### src/rtl/fp16_acc_seq_if.sv
// ---------------------------------------------------------------------------
// fp16_acc_seq_if
// Stream bundle that links the FP16 accumulator to the multiplier upstream
// and to the consumer of finished dot products downstream.
//
//   in_data   : product operand {S, E[4:0], F[9:0]}
//   in_valid  : in_data / in_last are valid
//   in_last   : this beat is the final term of the dot product
//   in_ready  : accumulator can take a beat this cycle
//   out_data  : accumulated sum
//   out_valid : out_data is valid
//   out_ready : downstream takes out_data this cycle
//
// master : the side that produces products and consumes sums
// slave  : the accumulator itself
// ---------------------------------------------------------------------------
interface fp16_acc_seq_if #(
    parameter int DATA_W = 16
);

    logic [DATA_W-1:0] in_data;
    logic              in_valid;
    logic              in_last;
    logic              in_ready;
    logic [DATA_W-1:0] out_data;
    logic              out_valid;
    logic              out_ready;

    modport master (
        output in_data,
        output in_valid,
        output in_last,
        output out_ready,
        input  in_ready,
        input  out_data,
        input  out_valid
    );

    modport slave (
        input  in_data,
        input  in_valid,
        input  in_last,
        input  out_ready,
        output in_ready,
        output out_data,
        output out_valid
    );

endinterface

### src/rtl/fp16_acc_seq.sv
// ---------------------------------------------------------------------------
// fp16_acc_seq
// Multi-cycle FP16 accumulator. Each accepted product is added into an
// internal accumulator through ALIGN / ADD / NORM / WB steps. When the beat
// flagged last has been folded in, the sum is offered downstream and the
// accumulator clears once it has been taken.
//
// Number format: 1 sign, EXP_W exponent, FRAC_W fraction, bias 15.
// Exponent zero means zero; no denormals, inf or NaN. Rounding is
// truncation throughout.
//
// Ports:
//   clk : system clock
//   rst : asynchronous active-high reset
//   bus : fp16_acc_seq_if.slave (in_* product stream, out_* sum stream)
// ---------------------------------------------------------------------------
module fp16_acc_seq #(
    parameter int EXP_W   = 5,
    parameter int FRAC_W  = 10,
    parameter int GUARD_W = 3
) (
    input  logic           clk,
    input  logic           rst,
    fp16_acc_seq_if.slave  bus
);

    localparam int DATA_W = 1 + EXP_W + FRAC_W;
    localparam int MANT_W = 1 + FRAC_W + GUARD_W;

    localparam logic [EXP_W-1:0] MAX_SHIFT = EXP_W'(FRAC_W + GUARD_W + 1);
    localparam logic [EXP_W:0]   EXP_SAT   = {1'b0, {EXP_W{1'b1}}};

    typedef enum logic [2:0] {
        IDLE,
        ALIGN,
        ADD,
        NORM,
        WB,
        OUT
    } stateType;

    stateType state;
    stateType stateNext;

    logic [DATA_W-1:0] acc;
    logic [DATA_W-1:0] opB;
    logic              lastQ;

    logic [MANT_W-1:0] mantX;
    logic [MANT_W-1:0] mantY;
    logic              effSubR;
    logic              signR;
    logic [EXP_W:0]    expR;
    logic [MANT_W-1:0] mantR;

    logic              inReady;
    logic              outValid;

    logic              swapOps;
    logic [DATA_W-1:0] xOp;
    logic [DATA_W-1:0] yOp;
    logic [EXP_W-1:0]  xExp;
    logic [EXP_W-1:0]  yExp;
    logic              xZero;
    logic              yZero;
    logic [MANT_W-1:0] mantXRaw;
    logic [MANT_W-1:0] mantYRaw;
    logic [EXP_W-1:0]  expDiff;
    logic [MANT_W-1:0] alignMantY;
    logic [EXP_W:0]    alignExp;
    logic              alignSub;
    logic              alignSign;

    logic [MANT_W:0]   sumFull;
    logic [EXP_W:0]    expDec;
    logic [DATA_W-1:0] wbValue;

    assign bus.in_ready  = inReady;
    assign bus.out_valid = outValid;
    assign bus.out_data  = outValid ? acc : '0;

    // State register. Reset drops straight back to IDLE from any state, so a
    // partially built sum never survives a reset.
    always_ff @(posedge clk or posedge rst) begin
        if (rst) begin
            state <= IDLE;
        end else begin
            state <= stateNext;
        end
    end

    // Next-state and handshake outputs. in_ready is also gated by rst so the
    // upstream sees "not ready" for the whole time reset is held, even though
    // the state register already reads IDLE.
    always_comb begin
        stateNext = state;
        inReady   = 1'b0;
        outValid  = 1'b0;
        case (state)
            IDLE: begin
                inReady = !rst;
                if (bus.in_valid && inReady) begin
                    stateNext = ALIGN;
                end
            end
            ALIGN: stateNext = ADD;
            ADD:   stateNext = NORM;
            NORM: begin
                if (mantR == '0 || mantR[MANT_W-1]) begin
                    stateNext = WB;
                end else if (expDec == '0) begin
                    stateNext = WB;
                end
            end
            WB: stateNext = lastQ ? OUT : IDLE;
            OUT: begin
                outValid = 1'b1;
                if (bus.out_ready) begin
                    stateNext = IDLE;
                end
            end
            default: stateNext = IDLE;
        endcase
    end

    // Operand ordering and alignment. X is the operand with the larger
    // magnitude (ties keep the accumulator as X) so the later subtraction
    // Mx - My can never go negative. Y is shifted right by the exponent gap;
    // beyond the full mantissa width it cannot contribute and becomes zero.
    // Because X >= Y in {E,F}, Ex >= Ey and the difference never wraps.
    always_comb begin
        swapOps   = opB[DATA_W-2:0] > acc[DATA_W-2:0];
        xOp       = swapOps ? opB : acc;
        yOp       = swapOps ? acc : opB;
        xExp      = xOp[DATA_W-2 -: EXP_W];
        yExp      = yOp[DATA_W-2 -: EXP_W];
        xZero     = (xExp == '0);
        yZero     = (yExp == '0);
        mantXRaw  = xZero ? '0 : {1'b1, xOp[FRAC_W-1:0], {GUARD_W{1'b0}}};
        mantYRaw  = yZero ? '0 : {1'b1, yOp[FRAC_W-1:0], {GUARD_W{1'b0}}};
        expDiff   = xExp - yExp;
        alignMantY = (expDiff >= MAX_SHIFT) ? '0 : (mantYRaw >> expDiff);
        alignExp  = {1'b0, (xZero ? yExp : xExp)};
        alignSub  = xOp[DATA_W-1] ^ yOp[DATA_W-1];
        alignSign = xOp[DATA_W-1];
    end

    // Mantissa add/subtract with one spare carry bit, the normalisation
    // exponent step, and the packed value written back to the accumulator.
    // An exponent that has climbed to all-ones saturates to the largest
    // finite magnitude instead of producing an infinity.
    always_comb begin
        sumFull = effSubR ? ({1'b0, mantX} - {1'b0, mantY})
                          : ({1'b0, mantX} + {1'b0, mantY});
        expDec  = expR - 1'b1;
        if (expR >= EXP_SAT) begin
            wbValue = {signR, {(EXP_W-1){1'b1}}, 1'b0, {FRAC_W{1'b1}}};
        end else begin
            wbValue = {signR, expR[EXP_W-1:0], mantR[MANT_W-2 -: FRAC_W]};
        end
    end

    // Datapath registers, advanced one step per FSM state. A zero mantissa or
    // an exponent that underflows during normalisation is forced to +0 here
    // so that writeback packs 16'h0000 with no special case.
    always_ff @(posedge clk or posedge rst) begin
        if (rst) begin
            acc     <= '0;
            opB     <= '0;
            lastQ   <= 1'b0;
            mantX   <= '0;
            mantY   <= '0;
            effSubR <= 1'b0;
            signR   <= 1'b0;
            expR    <= '0;
            mantR   <= '0;
        end else begin
            case (state)
                IDLE: begin
                    if (bus.in_valid && inReady) begin
                        opB   <= bus.in_data;
                        lastQ <= bus.in_last;
                    end
                end
                ALIGN: begin
                    mantX   <= mantXRaw;
                    mantY   <= alignMantY;
                    expR    <= alignExp;
                    signR   <= alignSign;
                    effSubR <= alignSub;
                end
                ADD: begin
                    if (sumFull[MANT_W]) begin
                        mantR <= sumFull[MANT_W:1];
                        expR  <= expR + 1'b1;
                    end else begin
                        mantR <= sumFull[MANT_W-1:0];
                    end
                end
                NORM: begin
                    if (mantR == '0) begin
                        expR  <= '0;
                        signR <= 1'b0;
                    end else if (!mantR[MANT_W-1]) begin
                        if (expDec == '0) begin
                            mantR <= '0;
                            expR  <= '0;
                            signR <= 1'b0;
                        end else begin
                            mantR <= mantR << 1;
                            expR  <= expDec;
                        end
                    end
                end
                WB: begin
                    acc <= wbValue;
                end
                OUT: begin
                    if (bus.out_ready) begin
                        acc <= '0;
                    end
                end
                default: begin
                end
            endcase
        end
    end

endmodule

### src/flat_wrapper.sv
// flat-port wrapper written by rule: the top's interface ports become plain ports
module fp16_acc_seq_flat 
#(
    parameter int EXP_W   = 5,
    parameter int FRAC_W  = 10,
    parameter int GUARD_W = 3
)
  (clk, rst, bus_in_data, bus_in_valid, bus_in_last, bus_out_ready, bus_in_ready, bus_out_data, bus_out_valid);
  fp16_acc_seq_if bus_i ();
  input  logic clk;
  input  logic rst;
  input wire logic [$bits(bus_i.in_data)-1:0] bus_in_data;
  input wire logic [$bits(bus_i.in_valid)-1:0] bus_in_valid;
  input wire logic [$bits(bus_i.in_last)-1:0] bus_in_last;
  input wire logic [$bits(bus_i.out_ready)-1:0] bus_out_ready;
  output wire logic [$bits(bus_i.in_ready)-1:0] bus_in_ready;
  output wire logic [$bits(bus_i.out_data)-1:0] bus_out_data;
  output wire logic [$bits(bus_i.out_valid)-1:0] bus_out_valid;
  assign bus_i.in_data = bus_in_data;
  assign bus_i.in_valid = bus_in_valid;
  assign bus_i.in_last = bus_in_last;
  assign bus_i.out_ready = bus_out_ready;
  assign bus_in_ready = bus_i.in_ready;
  assign bus_out_data = bus_i.out_data;
  assign bus_out_valid = bus_i.out_valid;
  fp16_acc_seq #(.EXP_W(EXP_W), .FRAC_W(FRAC_W), .GUARD_W(GUARD_W)) u_core (.clk(clk), .rst(rst), .bus(bus_i));
endmodule
### config.mk
export PLATFORM = ihp-sg13g2
export DESIGN_NAME = fp16_acc_seq_flat
export DESIGN_NICKNAME = d
export VERILOG_FILES = /design/src/rtl/fp16_acc_seq_if.sv /design/src/rtl/fp16_acc_seq.sv /design/src/flat_wrapper.sv
export SDC_FILE = /design/constraint.sdc
export NUM_CORES = 1
export LEC_CHECK = 0
export BUFFER_PORTS_ARGS = -buffer_cell sg13g2_buf_2
export CORE_MARGIN = 20
export CORE_UTILIZATION = 50
export CTS_CLUSTER_DIAMETER = 150
export DETAILED_ROUTE_END_ITERATION = 10
export GPL_TIMING_DRIVEN = 0
export MAX_ROUTING_LAYER = Metal4
export PLACE_DENSITY = 0.77
export SYNTH_ARGS = -nofsm -noshare
export SYNTH_HDL_FRONTEND = slang
export SYNTH_SLANG_ARGS = --single-unit
### constraint.sdc
create_clock -name clk -period 4.5 [get_ports clk]
set_input_delay 0.45 -clock clk [delete_from_list [all_inputs] [get_ports clk]]
set_output_delay 0.45 -clock clk [all_outputs]
set_load 0.05 [all_outputs]
==> results of run 1 <==
[metrics by stage]
stage	utilization, %	instances	setup WS, ns	hold slack (ns)
floorplan	-	971	1.91	0.274
global placement	52.3	1009	1.16	0.290
detailed placement	54.4	1082	1.40	0.298
CTS	57.6	1112	1.37	0.276
global route	57.6	1113	1.12	0.283
finish	57.6	1113	1.34	0.300
[routing by layer]
metal   part of all wire (%)  global-route usage [%]
Metal5                     0                       -
Metal4                   6.2                   0.143
Metal3                    46                    16.8
Metal2                    48                    24.6
[registers in the layout (all words and copies together), names as in the netlist]
name,flops
u_core.state,3
u_core.mantR,14
u_core.signR,1
u_core.mantY,14
u_core.mantX,11
u_core.effSubR,1
u_core.acc,16
u_core.expR,6
u_core.lastQ,1
u_core.opB,16
[cell usage in the layout, fill, tap and decap left out, drive strengths merged]
cell    Yosys  routed
buf        95     224
o21ai     138     138
dfrbpq     83      83
nand2      76      76
inv        59      72
nor2       71      71
mux2       66      66
a21oi      52      52
a22oi      41      41
nor2b      35      35
nand3      35      35
xnor2      28      28
and2       27      27
nor3       27      27
a221oi     25      25
nand2b     24      24
or2        15      15
nor4       15      15
xor2       13      13
a21o       13      13
nand4      10      10
nand3b      6       6
or4         6       6
and3        5       5
or3         4       4
and4        2       2
[layout make-up]
class / instances / area [sq um]
clock inverters: 13 / 70.8
inverters: 59 / 321
plain buffers: 95 / 965
fillers: 1416 / 10900
repair buffers: 112 / 882
clock buffers: 17 / 749
flip-flops and latches: 83 / 4070
multi-input cells: 734 / 7690
[kinds of logic after synthesis]
family / Yosys count / synth area share [%]
AND/OR/NAND/NOR: 358 / 24.5
AO/OA/AOI/OAI: 269 / 20.8
buffers and inverters: 154 / 9.86
flip-flops: 83 / 31.2
multiplexers: 66 / 9.21
XOR/XNOR: 41 / 4.56
[final timing paths]
path                                                  start  slack (ns)  depth (start not counted)                          end
worst max-delay path            u_core.mantY[0]$_DFFE_PP0P_        1.34                         19  u_core.mantR[0]$_DFFE_PP0P_
worst min-delay path                          bus_out_ready        0.30                          2  u_core.state[2]$_DFFE_PP0P_
worst max register to register  u_core.mantY[0]$_DFFE_PP0P_        1.34                         19  u_core.mantR[0]$_DFFE_PP0P_
worst min register to register  u_core.mantR[0]$_DFFE_PP0P_        0.31                          2  u_core.mantR[0]$_DFFE_PP0P_
max in group asynchronous                               rst        3.38                          5    u_core.acc[3]$_DFFE_PP0P_
min in group asynchronous                               rst        0.66                          3    u_core.opB[4]$_DFFE_PP0P_
==> metrics.md, run 1 <==
| Metric | Value |
|---|---|
| Outcome | finished, violations left |
| Violations in the final reports | fanout limit |
| Crit path cell chain | buf_8, buf_1, or3_1, buf_2, nor4_1, mux2_1, a221oi_1, nand4_1, a221oi_1, or3_1, buf_8, nand3_1, buf_2, nand2_2, buf_8, buf_1, mux2_1, a22oi_1, o21ai_1 |
| Critical path class | reg -> reg |
| Via count | 7609 |
| Synth cell types | 36 |
| WP buf/inv | 7 |
| CTS tree | done |
| First-pass GRT wire length | about 48000 um |
| Routed length per placed instance | around 28 um |
| Die Ht | 202 um |
| Top cells by area, synth | dfrbpq_1 31%, o21ai_1 9.6%, mux2_1 8.9% |
| Pin count of the biggest net entering global routing | 17 |
| Std cell rows | between 40 and 50 |
| Top cell type's share of synthesized area | between 30% and 40% |
| CTS clk-pin slew, worst paths | about 0.030 ns |
| Total congestion overflow | 0 |
| Vias/cell | ~6.8 |
| Seq cells post-synth | 83 |
| Crit path max fanout | 8 |
| Part of the Yosys area used for sequential elements | 31.2% |
| Primary FF master, synth | dfrbpq_1 |
| Worst Max-Slew Pin Slew | ~0.38 ns |
| Fmax | ~320 MHz |
| Post-layout nets | 1123 |
| # DRC | 0 |
| GRT Util Overall | 14.1% |
| Initial antenna violation count | 0 |
| Number of iterations in the first detailed-routing pass | 4 |
| I/O pin count | 39 |
| Tap Count | 0 |
| Worst Clk Skew | roughly 0.004 ns |
| Net Count, Synth | between 900 and 1000 |
| Deepest clock path buffer count | 2 |
| Initial core utilization | just over 50% |
| Root Driver | buf_8 |
| Hold Crit Class | in -> reg |
| Count leader, synth | o21ai_1 |
| RSZ-0062 raised after global routing | false |
| Worst Path Arrival | between 3 and 4 ns |
| Routed wl Metal3 | ~14000 um |
| Post-Syn Instances | 971 |
| CP startpoint kind | register |
| Final hold viol count | 0 |
| Synthesized area per cell | about 13 sq um |
| Synthesized area | 13000 sq um |
| Final Cycle Share | around 70% |
| CP required | 4.66 ns |
| Chip width | approximately 200 um |
| Die Area | 40600 sq um |
| Metal2 WL | 14600 um |
| Pins over their slew limit | 0 |
| Area grow syn2layout | 13.0% |
| Ratio of cells with drive above 1 in the final layout | a little under a tenth |
| Setup TNS | 0 ns |
| HPWL Detailed | approximately 24000 um |
| Max cap viols | 0 |
| Slowest-stage cell, CP | nor4_1 |
| DP Area | 13900 sq um |
| Worst skew pair latency | 0.30 ns |
| Cell mode on critical path | buf_8 |
| Relative slew slack | 84.7% |
| Metal4 Routed Length | approximately 1900 um |
| Minimum clock period | around 3.2 ns |
| CTS Hold Bufs | 0 |
| Top Family by Delay on Critical Path | simple AND/OR/NAND/NOR gates |
| Core Box Area | about 26000 sq um |
| Max-fanout violation count | 1 |
| Vias in the first global route | about 7500 |
| Design Area, Final | around 15000 sq um |
| Final wirelength | ~31000 um |
| Initial DRC count | 573 |
| CTS Sinks | 83 |
| Max stage delay on crit path | 0.30 ns |
| Final Setup Violations | 0 |
| Synth Warn # | 1 |
| Post_cts resized | 0 |
| Cell taking the most area after synthesis | dfrbpq_1 |
| Setup repair bufs after CTS | 0 |
| Most frequent cells after synthesis | 138 x o21ai_1, 83 x dfrbpq_1, 75 x nand2_1 |
| CTS Buf Count | 17 |
| CP endpoint kind | register |
| IO buf count | 38 |
| Final GP Congestion | around 0.67 |
| Post-route ant nets | 0 |
| H-tree Lvls | 4 |
| # diodes | 0 |
Power of run 1 is left out: the tool's default activity adds up to more than one toggle a clock period on the data nets, which glitch-free logic cannot reach.
==> run 2: changes to the inputs <==
--- a/config.mk
+++ b/config.mk
@@ -5,6 +5,7 @@
 export SDC_FILE = /design/constraint.sdc
 export NUM_CORES = 1
 export LEC_CHECK = 0
+export ABC_AREA = 1
 export BUFFER_PORTS_ARGS = -buffer_cell sg13g2_buf_2
 export CORE_MARGIN = 20
 export CORE_UTILIZATION = 50
@@ -12,7 +13,7 @@
 export DETAILED_ROUTE_END_ITERATION = 10
 export GPL_TIMING_DRIVEN = 0
 export MAX_ROUTING_LAYER = Metal4
-export PLACE_DENSITY = 0.77
+export PLACE_DENSITY = 0.8
 export SYNTH_ARGS = -nofsm -noshare
 export SYNTH_HDL_FRONTEND = slang
 export SYNTH_SLANG_ARGS = --single-unit
==> constraint.sdc (replaced) <==
create_clock -name clk -period 2.6 [get_ports clk]
set_input_delay 0.26 -clock clk [delete_from_list [all_inputs] [get_ports clk]]
set_output_delay 0.26 -clock clk [all_outputs]
set_load 0.05 [all_outputs]
==> metrics.md, run 2 <==
| Metric | Value |
|---|---|
| Die Ht | roughly 190 um |
| Post-route ant nets | 0 |
| Chip width | between 150 and 200 um |
| Top cell type's share of synthesized area | roughly two fifths |
| Post-Syn Instances | 873 |
| Area grow syn2layout | 22.2% |
| CTS Sinks | 83 |
| Hold path start | bus_in_data[12] |
| DP Area | 11300 sq um |
| Via count | roughly 6700 |
| Top cells by area, synth | dfrbpq_1 38%, nand2_1 12%, o21ai_1 8.5% |
| Max stage delay on crit path | approximately 0.21 ns |
| Synth cell types | 33 |
| Cell taking the most area after synthesis | dfrbpq_1 |
| CP required | ~2.8 ns |
| GRT Util Overall | 13.9% |
| Core Box Area | roughly 20000 sq um |
| Most frequent cells after synthesis | 182 x nand2_1, 103 x inv_1, 100 x o21ai_1 |
| Vias in the first global route | approximately 6200 |
| Hold Crit Class | in -> reg |
| Worst skew pair latency | 0.30 ns |
| Synthesized area | 10700 sq um |
| CTS tree | done |
| Synth Warn # | 1 |
| IO buf count | 38 |
| Max cap viols | 0 |
| CTS clk-pin slew, worst paths | ~0.030 ns |
| Multi-input combinational cell area | just under 6000 sq um |
| Most frequent cells in the layout | 168 x nand2_1, 143 x buf_1, 111 x inv_1 |
| Hold Path Depth | 3 |
| Worst Path Arrival | 2.87 ns |
| PnR worst setup slack | -0.0855 ns |
| Slowest-stage cell, CP | xnor2_1 |
| Commonest non-fill, non-tap cell in the layout | nand2_1 |
| H-tree Lvls | 4 |
| Initial DRC count | 416 |
| Primary FF master, synth | dfrbpq_1 |
| Worst Clk Skew | between 0.009 and 0.01 ns |
| Total congestion overflow | 0 |
| Final wirelength | 26100 um |
| Max-fanout violation count | 1 |
| Fill count | 1078 |
| Initial core utilization | a little over half |
| CTS Buf Count | 17 |
| Final Setup Violations | 8 |
| Seq cells post-synth | 83 |
| Deepest clock path buffer count | 2 |
| Critical path class | reg -> reg |
| Violations in the final reports | fanout limit, setup timing |
| Ratio of cells with drive above 1 in the final layout | around an eighth |
| Relative slew slack | a little over four fifths |
| Worst Max-Slew Pin Slew | around 0.38 ns |
| Die Area | 34600 sq um |
| Tap Count | 0 |
| HPWL Detailed | between 15000 and 20000 um |
| Pins over their slew limit | 0 |
| Sink of the worst hold path | u_core.opB[12]$_DFFE_PP0P_ |
| CP endpoint kind | register |
| Minimum clock period | between 2 and 3 ns |
| First-pass GRT wire length | 39500 um |
| Worst R2R Path Depth | 25 |
| Crit path max fanout | 8 |
| Initial antenna violation count | 0 |
| Final GP Congestion | 0.634 |
| Outcome | finished, violations left |
| Pin count of the biggest net entering global routing | 17 |
| Post-Route Utilization | between 60% and 70% |
| # diodes | 0 |
| Biggest regs | u_core.acc: 16 flops, u_core.opB: 16 flops |
| Reg2reg end | u_core.expR[2]$_DFFE_PP0P_ |
| CP startpoint kind | register |
| Post-layout nets | 1082 |
| Synthesized area per cell | between 10 and 15 sq um |
| Fmax | approximately 370 MHz |
| Final Cycle Share | 103% |
| Net Count, Synth | 894 |
| Final hold viol count | 0 |
| CTS Hold Bufs | 0 |
| Worst r2r src | u_core.mantY[0]$_DFFE_PP0P_ |
| Routed length per placed instance | about 24 um |
| Design Area, Final | 13000 sq um |
| Part of the Yosys area used for sequential elements | 38.2% |
| Register-to-register setup slack | -0.09 ns |
| # DRC | 0 |
| RSZ-0062 raised after global routing | true |
| Number of iterations in the first detailed-routing pass | 4 |
| Reg area | roughly 4000 sq um |
| Count leader, synth | nand2_1 |
| I/O pin count | 39 |
| Vias/cell | roughly 6.2 |
| Root Driver | buf_8 |
| Std cell rows | 37 |
[run 2: through the flow]
stage / hold slack, ns / setup WS [ns] / TNS (ns) / std cells
floorplan: 0.268 / 0.437 / 0 / 873
global placement: 0.281 / -0.0581 / -0.0581 / 911
detailed placement: 0.288 / -0.331 / -2.89 / 957
CTS: 0.124 / 0.000554 / 0 / 1050
global route: 0.117 / -0.217 / -2.48 / 1072
finish: 0.145 / -0.0855 / -0.342 / 1072
[run 2: cells by family after synthesis]
family          synth area share, %
compound gates                 16.7
xor+xnor                       4.09
buf+inv                        8.04
simple gates                   32.1
mux                           0.852
flops                          38.2
[run 2: layout make-up]
type,count,area share (%)
Buffer,33,2.10
Clock buffer,17,5.75
Clock inverter,13,0.543
Inverter,105,4.51
Multi-Input combinational cell,651,44.8
Sequential cell,83,31.3
Timing Repair Buffer,170,11.0
[run 2: how the worst max path moves through the flow]
stage,slack [ns],startpoint,cells past startpoint,end
4_1_cts,0.0006,u_core.acc[3]$_DFFE_PP0P_,27,u_core.mantY[0]$_DFFE_PP0P_
3_5_place_dp,-0.33,u_core.mantY[0]$_DFFE_PP0P_,24,u_core.expR[1]$_DFFE_PP0P_
6_report,-0.09,u_core.mantY[0]$_DFFE_PP0P_,25,u_core.expR[2]$_DFFE_PP0P_
2_1_floorplan,0.44,u_core.mantY[0]$_DFFE_PP0P_,23,u_core.expR[1]$_DFFE_PP0P_
3_3_place_gp,-0.06,rst,4,bus_in_ready
5_1_grt,-0.22,u_core.mantY[0]$_DFFE_PP0P_,28,u_core.expR[2]$_DFFE_PP0P_
[run 2: timing repair]
item | in CTS | in global routing
hold endpoints to repair | 0 | 0
resized for setup | 12 | 50
endpoints found under the setup margin | 29 | 42
pin swaps | 18 | 43
setup buffers | 65 | 41
[run 2: routing by layer]
layer   global-route usage [%]  part of all wire, %  vias to the layer above  routed length [um]
Metal1                       -                    -                     3306                   -
Metal2                    25.4                   50                     3050               13100
Metal3                    15.8                   43                      333               11200
Metal4                   0.131                  7.0                        0                1820
Metal5                       -                    0                        -                   0
[run 2: worst max-delay path, delay by kind of cell (launching register included)]
kind	cells	cell delay, ns
and+or+nand+nor	11	1.00
buffers and inverters	10	0.87
AOI/OAI and AO/OA	3	0.30
xor gates and xnor gates	1	0.21
DFF	1	0.19
Power of run 2 is left out for the same reason.
